--- src/rtl/button_conditioner.sv ---
// Front-end conditioner for the combination-lock FSM: synchronises and debounces the zero/one
// buttons and the security switch, emits one-cycle press pulses, and flags two-button
// collisions so an ambiguous press never reaches the lock as a digit.
module button_conditioner #(
  parameter int unsigned DBNC_CYCLES = 4,
  parameter int unsigned CNTW        = $clog2(DBNC_CYCLES + 1)
) (
  input  logic clk,
  input  logic rstn,
  input  logic zraw,
  input  logic oraw,
  input  logic secr,
  input  logic enbl,
  output logic zbut,
  output logic obut,
  output logic seci,
  output logic coll
);

  // Channel order in the packed vectors: bit 0 = zero, bit 1 = one, bit 2 = security.
  localparam int NumCh = 3;
  localparam logic [CNTW-1:0] CntMax = CNTW'(DBNC_CYCLES - 1);

  logic [NumCh-1:0] raw;
  logic [NumCh-1:0] s1_q, s2_q;
  logic [NumCh-1:0] st_q, st_d;
  logic [CNTW-1:0]  cnt_q [NumCh];
  logic [CNTW-1:0]  cnt_d [NumCh];
  // Previous stable value, only needed on the two push-buttons for rise detection.
  logic [1:0]       prev_q;
  logic             zr, orr;
  logic             zbut_d, obut_d, coll_d;
  logic             zbut_q, obut_q, coll_q;

  assign raw = {secr, oraw, zraw};

  // Debounce: the stable bit flips only after DBNC_CYCLES consecutive synchronised mismatches;
  // any agreement clears the count, so glitches restart the run.
  always_comb begin
    for (int ch = 0; ch < NumCh; ch++) begin
      st_d[ch]  = st_q[ch];
      cnt_d[ch] = '0;
      if (s2_q[ch] != st_q[ch]) begin
        if (cnt_q[ch] == CntMax) begin
          st_d[ch] = ~st_q[ch];
        end else begin
          cnt_d[ch] = cnt_q[ch] + CNTW'(1);
        end
      end
    end
  end

  assign zr  = st_q[0] & ~prev_q[0];
  assign orr = st_q[1] & ~prev_q[1];

  // Press arbitration: a rise while the other button is rising or already held is a collision.
  always_comb begin
    zbut_d = 1'b0;
    obut_d = 1'b0;
    coll_d = 1'b0;
    if (enbl) begin
      if ((zr && orr) || (zr && st_q[1]) || (orr && st_q[0])) begin
        coll_d = 1'b1;
      end else begin
        zbut_d = zr;
        obut_d = orr;
      end
    end
  end

  // State update with synchronous active-low reset; in-progress debounce counts are discarded.
  always_ff @(posedge clk) begin
    if (!rstn) begin
      s1_q   <= '0;
      s2_q   <= '0;
      st_q   <= '0;
      cnt_q  <= '{default: '0};
      prev_q <= '0;
      zbut_q <= 1'b0;
      obut_q <= 1'b0;
      coll_q <= 1'b0;
    end else begin
      s1_q   <= raw;
      s2_q   <= s1_q;
      st_q   <= st_d;
      cnt_q  <= cnt_d;
      prev_q <= st_q[1:0];
      zbut_q <= zbut_d;
      obut_q <= obut_d;
      coll_q <= coll_d;
    end
  end

  assign zbut = zbut_q;
  assign obut = obut_q;
  assign coll = coll_q;
  assign seci = st_q[2];

endmodule
--- config.mk ---
export PLATFORM = asap7
export DESIGN_NAME = button_conditioner
export DESIGN_NICKNAME = d
export VERILOG_FILES = /design/src/rtl/button_conditioner.sv
export SDC_FILE = /design/constraint.sdc
export NUM_CORES = 1
export LEC_CHECK = 0
export BUFFER_PORTS_ARGS = -buffer_cell BUFx2_ASAP7_75t_R
export CAP_MARGIN = 10
export CORE_UTILIZATION = 60
export CORNER = WC
export DETAILED_ROUTE_END_ITERATION = 10
export PLACE_DENSITY_LB_ADDON = 0.25
export SYNTH_ARGS = -nofsm -noshare
export SYNTH_HDL_FRONTEND = slang
export SYNTH_SLANG_ARGS = --single-unit
--- constraint.sdc ---
# times in ps, capacitances in fF
create_clock -name clk -period 520 [get_ports clk]
set_input_delay 26 -clock clk [delete_from_list [all_inputs] [get_ports clk]]
set_output_delay 26 -clock clk [all_outputs]
set_load 1 [all_outputs]
--- asap7_excerpts/config.mk ---
# Excerpt of asap7/config.mk
# The design's config.mk overrides what is set with ?=.
export DONT_USE_CELLS          = *x1p*_ASAP7* *xp*_ASAP7*
export DONT_USE_CELLS          += SDF* ICG*
export IO_PLACER_H             ?= M4
export IO_PLACER_V             ?= M5
export MIN_ROUTING_LAYER       ?= M2
export MIN_CLK_ROUTING_LAYER   ?= M4
export MAX_ROUTING_LAYER       ?= M7
--- asap7_excerpts/tech.lef ---
# Excerpt of asap7/lef/asap7_tech_1x_201209.lef
LAYER M2
  TYPE ROUTING ;
  DIRECTION HORIZONTAL ;
  WIDTH 0.018 ;
  PITCH 0.045 0.036 ;
END M2
LAYER M3
  TYPE ROUTING ;
  DIRECTION VERTICAL ;
  PITCH 0.036 ;
  WIDTH 0.018 ;
END M3
LAYER M4
  TYPE ROUTING ;
  DIRECTION HORIZONTAL ;
  PITCH 0.048 ;
  WIDTH 0.024 ;
END M4
LAYER M5
  TYPE ROUTING ;
  DIRECTION VERTICAL ;
  PITCH 0.048 ;
  WIDTH 0.024 ;
END M5
LAYER M6
  TYPE ROUTING ;
  DIRECTION HORIZONTAL ;
  PITCH 0.064 ;
  WIDTH 0.032 ;
END M6
LAYER M7
  TYPE ROUTING ;
  DIRECTION VERTICAL ;
  PITCH 0.064 ;
  WIDTH 0.032 ;
  TYPE ROUTING ;
  DIRECTION VERTICAL ;
END M7
# Excerpt of asap7/lef/asap7sc7p5t_28_R_1x_220121a.lef
SITE asap7sc7p5t
  CLASS CORE ;
  SIZE 0.054 BY 0.270 ;
END asap7sc7p5t
--- asap7_excerpts/setRC.tcl ---
# Excerpt of asap7/setRC.tcl
# kohm/um and fF/um, for estimates until the routed wires are extracted.
set_layer_rc -layer M2 -resistance 4.62311E-02 -capacitance 1.84542E-01
set_layer_rc -layer M3 -resistance 3.63251E-02 -capacitance 1.53955E-01
set_layer_rc -layer M4 -resistance 2.03083E-02 -capacitance 1.89434E-01
set_layer_rc -layer M5 -resistance 1.93005E-02 -capacitance 1.71593E-01
set_layer_rc -layer M6 -resistance 1.18619E-02 -capacitance 1.76146E-01
set_layer_rc -layer M7 -resistance 1.25311E-02 -capacitance 1.47030E-01
set_wire_rc -signal -resistance 3.23151E-02 -capacitance 1.73323E-01
set_wire_rc -clock -resistance 5.13971E-02 -capacitance 1.44549E-01
--- asap7_excerpts/cells.lib ---
/* Excerpt of the cell library that the flow read, with its values unchanged. Cells: for some kinds
   of gate, the type with the most total area after synthesis. Some cells of the worst setup path
   after synthesis are included. Some of that path's arcs have their delay table, in full. The other
   tables are samples, cut to their first index points. All files have the units and conditions of
   the first. Everything else is left out. */
/* asap7/lib/NLDM/asap7sc7p5t_INVBUF_RVT_SS_nldm_220122.lib.gz */
library (asap7sc7p5t_INVBUF_RVT_SS_nldm_211120) {
  delay_model : table_lookup;
  capacitive_load_unit (1,ff);
  leakage_power_unit : "1pW";
  time_unit : "1ps";
  voltage_unit : "1V";
  nom_temperature : 100;
  nom_voltage : 0.63;
  operating_conditions (PVT_0P63V_100C) {
    process : 1;
    temperature : 100;
    voltage : 0.63;
  }
  lu_table_template (delay_template_7x7_x1) {
    variable_1 : input_net_transition;
    variable_2 : total_output_net_capacitance;
  }
  cell (BUFx6f_ASAP7_75t_R) {
    area : 0.1458;
    pin (Y) {
      direction : output;
      function : "A";
      timing () {
        related_pin : "A";
        timing_sense : positive_unate;
        timing_type : combinational;
        cell_rise (delay_template_7x7_x1) {
          index_1 ("5, 10, 20, 40, 80, 160, 320");
          index_2 ("2.88, 5.76, 11.52, 23.04, 46.08, 92.16, 184.32");
          values ( \
            "20.5335, 24.3213, 31.0418, 43.7513, 68.6791, 118.332, 217.476", \
            "22.4354, 26.2877, 32.9521, 45.683, 70.6435, 120.283, 219.439", \
            "26.0903, 29.8465, 36.5101, 49.2132, 74.2049, 123.891, 223.056", \
            "32.6793, 36.4116, 43.1712, 55.8653, 80.8319, 130.511, 229.672", \
            "41.9632, 45.89, 52.7456, 65.4894, 90.5078, 140.126, 239.295", \
            "55.0518, 59.2984, 66.3618, 79.146, 104.113, 153.693, 252.871", \
            "72.2747, 77.3622, 84.9622, 97.9026, 122.668, 172.183, 271.924" \
          );
        }
      }
    }
    pin (A) {
      direction : input;
      capacitance : 1.11924;
    }
  }
}
/* asap7/lib/NLDM/asap7sc7p5t_OA_RVT_SS_nldm_211120.lib.gz */
library (asap7sc7p5t_OA_RVT_SS_nldm_211120) {
  lu_table_template (delay_template_7x7_x1) {
    variable_1 : input_net_transition;
    variable_2 : total_output_net_capacitance;
  }
  cell (OAI21x1_ASAP7_75t_R) {
    area : 0.11664;
    pin (Y) {
      direction : output;
      function : "(!A1 * !A2) + (!B)";
      timing () {
        related_pin : "A2";
        timing_sense : negative_unate;
        timing_type : combinational;
        cell_rise (delay_template_7x7_x1) {
          index_1 ("5, 10, 20, 40, 80, 160, 320");
          index_2 ("0.72, 1.44, 2.88, 5.76, 11.52, 23.04, 46.08");
          values ( \
            "15.0176, 19.6374, 28.8024, 47.0691, 83.5024, 156.346, 302.021", \
            "16.3733, 20.9956, 30.1969, 48.4706, 84.9119, 157.78, 303.42", \
            "18.913, 23.5581, 32.7193, 51.0865, 87.5827, 160.341, 305.983", \
            "23.016, 28.2691, 37.8724, 56.1437, 92.663, 165.4, 311.097", \
            "28.5238, 35.1494, 46.5346, 66.335, 102.907, 175.657, 321.127", \
            "35.9965, 44.2445, 58.6975, 82.664, 122.738, 195.824, 341.827", \
            "45.8572, 56.72, 75.1071, 105.351, 154.094, 237.068, 381.341" \
          );
        }
      }
    }
    pin (A1) {
      direction : input;
      capacitance : 1.02824;
    }
    pin (A2) {
      direction : input;
      capacitance : 0.874367;
    }
    pin (B) {
      direction : input;
      capacitance : 1.16756;
    }
  }
}
/* asap7/lib/NLDM/asap7sc7p5t_SEQ_RVT_SS_nldm_220123.lib */
library (asap7sc7p5t_SEQ_RVT_SS_nldm_220123) {
  power_lut_template (passive_power_template_7x1) {
    variable_1 : input_transition_time;
  }
  cell (DFFHQNx1_ASAP7_75t_R) {
    area : 0.2916;
    leakage_power () {
      value : 3148.24;
    }
    pin (QN) {
      direction : output;
      function : "IQN";
    }
    pin (CLK) {
      direction : input;
      capacitance : 0.446638;
      internal_power () {
        when : "(!D * !QN)";
        fall_power (passive_power_template_7x1) {
          index_1 ("5, 10, 20");
          values ( \
            "0.451302, 0.449199, 0.445102" \
          );
        }
      }
    }
    pin (D) {
      direction : input;
      capacitance : 0.524726;
    }
    ff (IQN,IQNN) {
      clocked_on : "CLK";
      next_state : "!D";
    }
  }
}
/* asap7/lib/NLDM/asap7sc7p5t_SIMPLE_RVT_SS_nldm_211120.lib.gz */
library (asap7sc7p5t_SIMPLE_RVT_SS_nldm_211120) {
  power_lut_template (power_template_7x7_x1) {
    variable_1 : input_transition_time;
    variable_2 : total_output_net_capacitance;
  }
  cell (AND3x1_ASAP7_75t_R) {
    area : 0.08748;
    leakage_power () {
      value : 1507.8;
    }
    pin (Y) {
      direction : output;
      function : "(A * B * C)";
    }
    pin (A) {
      direction : input;
      capacitance : 0.548668;
    }
    pin (B) {
      direction : input;
      capacitance : 0.511133;
    }
    pin (C) {
      direction : input;
      capacitance : 0.510343;
    }
  }
  cell (XOR2x2_ASAP7_75t_R) {
    area : 0.16038;
    leakage_power () {
      value : 3291.53;
    }
    pin (Y) {
      direction : output;
      function : "(A * !B) + (!A * B)";
      internal_power () {
        related_pin : "B";
        when : "!A";
        rise_power (power_template_7x7_x1) {
          index_1 ("5, 10, 20");
          index_2 ("1.44, 2.88");
          values ( \
            "0.156537, 0.161325", \
            "0.155576, 0.160171", \
            "0.154277, 0.158689" \
          );
        }
      }
    }
    pin (A) {
      direction : input;
      capacitance : 0.847255;
    }
    pin (B) {
      direction : input;
      capacitance : 0.901156;
    }
  }
}
Word level (Yosys, flattened, before mapping)
Cells that the tools add are included.
{ "word_totals": {"register_bits": 23, "inputBits": 6, "output_inout_bits": 4, "wordCells": 47} }
{ "classes": {"addsub": 3, "eq_ne": 6, "n_mux": 1, "bitwise": 12, "n_reduce_logical": 13} }
{ "op_table": {"columns": ["op", "n"], "rows": [
  ["$reduce_or A3 Y1", 4],
  ["$not A1 Y1", 10],
  ["$add A3 B1 Y3 const B", 3],
  ["$eq A3 B2 Y1 const B", 3],
  ["$reduce_and A2 Y1", 4],
  ["$logic_and A1 B1 Y1", 3],
  ["$ne A1 B1 Y1", 3],
  ["$and A1 B1 Y1", 2],
  ["$logic_or A1 B1 Y1", 2],
  ["$mux W1", 1]
]} }

Logic depth before layout (Yosys ltp)
{ "logic_depth": {"ltp_word": 6, "depth_mapped": 4, "mapped_depth_nobuf": 3} }

Worst setup path before layout
Ideal clock, no wire load.
{ "synth_path": {"path_type": "register to register", "startpoint": "register cnt_q[6] (netlist bit)", "endpoint": "register st_q[0]", "setup_time_ps": 26.8, "arrival_ps": 214.6, "t_required_ps": 493.2, "path_slack_ps": 278.6, "path_stages_with_launch": 5, "path_buffers": 1, "period_less_slack_ps": 241.4, "cell_sequence": "DFFHQNx1 -> OR2x6 -> OAI21x1 -> OA211x2 -> BUFx6f"} }
{ "synth_via": {"elab_chain_cells": 2} }
{ "synth_lines": {"columns": ["item", "line", "rtl"], "rows": [
  ["from (decl)", "27", "logic [CNTW-1:0] cnt_q [NumCh];"],
  ["from (signal assigned)", "86", "cnt_q <= cnt_d;"],
  ["$eq A3 B2 Y1", "44", "if (cnt_q[ch] == CntMax) begin"],
  ["$reduce_and A2 Y1 (no source line)", null, null],
  ["to (signal assigned)", "85", "st_q <= st_d;"],
  ["to (decl)", "26", "logic [NumCh-1:0] st_q, st_d;"]
]} }
No other way between the ends.
A chain may end at the register's enable or synchronous reset.

Worst setup path after layout
{ "layout_path": {"startpoint": "register st_q[2]", "endpoint": "output port seci"} }
{ "layout_rtl": {"columns": ["item", "line", "rtl"], "rows": [
  ["to (decl)", "16", "output logic seci,"]
]} }
No word-level cell between the ends.

The excerpt's cells in the synthesized netlist
{ "synth_cell_usage": {"columns": ["cell", "n", "total_area_um2"], "rows": [
  ["DFFHQNx1", 23, 6.707],
  ["XOR2x2", 6, 0.962],
  ["AND3x1", 7, 0.612],
  ["BUFx6f", 4, 0.583],
  ["OAI21x1", 3, 0.350],
  ["other types (11)", 36, 3.062],
  ["all cells", 79, 12.276]
]} }

Worst setup path after synthesis, arc by arc
Ideal clock, no wire load.
{ "synth_launch": {"path_type": "register to register", "launch_clk_at_ps": 0.0} }
{ "synth_path_arcs": {"columns": ["cell", "arc", "edges", "in_slew_ps", "load_fF", "cell_delay_ps"], "rows": [
  ["DFFHQNx1", "CLK->QN", "rise->fall", 0.0, 2.34, 83.6],
  ["OR2x6", "A->Y", "fall->fall", 49.4, 1.84, 49.8],
  ["OAI21x1", "A2->Y", "fall->rise", 16.8, 0.36, 15.8],
  ["OA211x2", "B->Y", "rise->rise", 22.8, 1.12, 42.2],
  ["BUFx6f", "A->Y", "rise->rise", 20.3, 0.52, 23.1]
]} }
{ "synth_capture": {"arrival_ps": 214.6, "t_required_ps": 493.2, "path_slack_ps": 278.6} }

==> flow_metrics.env <==
export IMPL_outcome="completed"
export IMPL_cts_buffer_depth=2
export IMPL_yosysTopAreaCell="DFFHQNx1"
export IMPL_drc=0
export IMPL_hold_path_cell_count=2
export IMPL_areaGrowthSynthToFinish_pct=16.3
export IMPL_critPathLaunchType="flop"
export IMPL_dr_wl_m3_um=66
export IMPL_path_cells="INVx1 -> BUFx2"
export IMPL_cp_slowest_cell="DFFHQNx1"
export IMPL_cp_end_kind="output pin"
export IMPL_drt_m2_wl_um=55
export IMPL_wl_m4_um=10
export IMPL_gp_congestion=0.465
export IMPL_num_vias=647
export IMPL_yosysSeqAreaShare=0.546
export IMPL_grt_max_degree=21
export IMPL_worstPathRequired_ps=494
export IMPL_synth_top_area_frac=0.546
export IMPL_fin_skew_ps=6.78
export IMPL_antenna_cells=0
export IMPL_pre_cts_ws_ps=278
export IMPL_finalCritPeriodShare=0.495
export IMPL_die_x_um=6.52
export IMPL_cts_tree="done"
export IMPL_synth_warnings=1
export IMPL_report_power_total_uw=68.4
export IMPL_hold_class="in -> reg"
export IMPL_die_y_um=6.52
export IMPL_rrSetupSlack_ps=270
export IMPL_grt_setup_unrepaired="false"
export IMPL_ant_nets=0
export IMPL_cp_arrival_ps=231
export IMPL_io_buffers=9
export IMPL_power_leakage_nw=184
export IMPL_cts_buffers=3
export IMPL_period_needed_ps=257
export IMPL_worstHoldStart="rstn"
export IMPL_p_per_area_nw_per_um2=4790
export IMPL_syn_nets=85
export IMPL_drive_gt1_frac=0.490
export IMPL_ctsRootBufferMaster="BUFx2"
export IMPL_max_slew_margin=0.677
export IMPL_initial_core_util=0.634
export IMPL_synth_seq_cells=23
export IMPL_final_hold_viol_count=0
export IMPL_grt_overflow=0
export IMPL_grt_pass1_vias=658
export IMPL_netlist_area_um2=12.3
export IMPL_nets=103
export IMPL_drv_slew=0
export IMPL_dr_pass1_iters=2
export IMPL_ctsHoldBuffers=6
export IMPL_fp_coreArea_um2=19.4
export IMPL_worst_pin_slew_ps=103
export IMPL_die_area_um2=42.5
export IMPL_min_to="cnt_q[4]"
export IMPL_synth_area_leaders="DFFHQNx1, XOR2x2, AND3x1, BUFx6f, AND2x2"
export IMPL_syn_avg_cell_area_um2=0.155
export IMPL_postCtsSetupRepairBufs=0
export IMPL_cts_sinks=23
export IMPL_hpwlAfterDp_um=103
export IMPL_wl_um=136
export IMPL_r2r_end="zbut"
export IMPL_worst_path_largest_cell_delay_ps=109
export IMPL_synthCells=79
export IMPL_grt_util_all_layers=0.0467
export IMPL_critPathKind="reg -> out"
export IMPL_worstPathMaxFanout=3
export IMPL_avgRoutedWirePerCell_um=1.06
export IMPL_finalSetupTns_ps=0
export IMPL_ios=10
export IMPL_grt_pass1_wl_um=249
export IMPL_placementRows=16
export IMPL_setup_viol=0
export IMPL_h_tree_depth=1
export IMPL_clk_latency_ps=71
export IMPL_synth_cell_type_count=16
export IMPL_fin_ws_ps=263
export IMPL_maxCapViolations=0
export IMPL_cts_resized=0
export IMPL_clk_pin_slew_worst_paths_ps=59
export IMPL_detail_route_vias_per_cell=5.05
export IMPL_r2r_start="st_q[0]"
export IMPL_r2r_cells=3
export IMPL_fmax_ghz=3.89
export IMPL_peakVddDrop_mv=1.93
export IMPL_drtIter0Drc=11
per-stage QoR:
stage / hold slack (ps) / instances / area (µm²) / util
4_1_cts: 0.821 / 125 / 14.1 / 0.726
3_3_place_gp: 61.4 / 115 / 13.2 / 0.681
3_5_place_dp: 61.0 / 115 / 13.2 / 0.681
2_1_floorplan: 28.9 / 79 / 12.3 / -
6_report: 6.73 / 128 / 14.3 / 0.737
5_1_grt: 5.30 / 128 / 14.3 / 0.737
state kept, by name, summed over array words and instances, names as in the netlist:
register  count
coll          1
s2_q          3
prev_q        2
st_q          3
s1_q          3
cnt_q         9
obut          1
zbut          1
cell families (layout without fill, tap and decap cells):
group / Yosys count / after routing / share of synthesized area
AOI/OAI and AO/OA: 7 / 7 / 0.0653
xor gates and xnor gates: 6 / 6 / 0.0784
buffers and inverters: 17 / 34 / 0.0974
DFF: 23 / 23 / 0.546
and+or+nand+nor: 26 / 26 / 0.213
power breakdown:
part           total (mW)  leakage (nW)  switching, mW  internal, mW
registers          0.0419          59.6       0.000404        0.0415
logic             0.00358           118        0.00132       0.00215
clock network      0.0228          7.07         0.0119        0.0110
total              0.0684           184         0.0136        0.0546
final cells by class:
cell class | count | area (µm²)
Clock buffer | 4 | 0.423
Fill cell | 101 | 5.09
Inverter | 12 | 0.525
Multi-Input combinational cell | 39 | 4.37
Sequential cell | 23 | 6.71
Tap cell | 32 | 0.933
Timing Repair Buffer | 18 | 1.31
worst max-delay path, delay by kind of cell (launching register included):
kind                   cells  cell delay [ps]
DFF                        1              109
buffers and inverters      2               51
placed cells by master, fill, tap and decap left out:
cell type / n
BUFx10: 1
BUFx2: 21
INVx1: 12
AND2x4: 2
AND4x2: 4
OA21x2: 1
OR2x6: 1
OA211x2: 3
XOR2x2: 6
DFFHQNx1: 23
AND3x1: 7
OR2x2: 2
NAND2x1: 3
AND4x1: 1
AND2x2: 6
OAI21x1: 3
cell usage after synthesis:
library cell and n:
AND2x2 6, AND2x4 2, AND3x1 7, AND4x1 1, AND4x2 4, BUFx3 1, BUFx6f 4, DFFHQNx1 23
INVx1 12, NAND2x1 3, OA211x2 3, OA21x2 1, OAI21x1 3, OR2x2 2, OR2x6 1, XOR2x2 6
routing by layer:
| layer | part of all wire | vias to the layer above | GRT usage |
|---|---|---|---|
| M7 | 0 | - | 0 |
| M6 | 0 | 0 | 0 |
| M5 | 0.029 | 0 | 0.0246 |
| M4 | 0.074 | 7 | 0.0200 |
| M3 | 0.49 | 19 | 0.0942 |
| M2 | 0.40 | 341 | 0.0898 |
| M1 | - | 280 | - |
how the worst max path moves through the flow:
stage               startpoint       end  slack, ps  depth (start not counted)
floorplan             cnt_q[6]   st_q[0]        279                          4
global placement       st_q[0]      zbut        281                          3
detailed placement     st_q[1]  cnt_q[5]        278                          2
CTS                    st_q[2]      seci        261                          2
global route           st_q[2]      seci        253                          2
finish                 st_q[2]      seci        263                          2
Power figures use the tool's default switching activity.
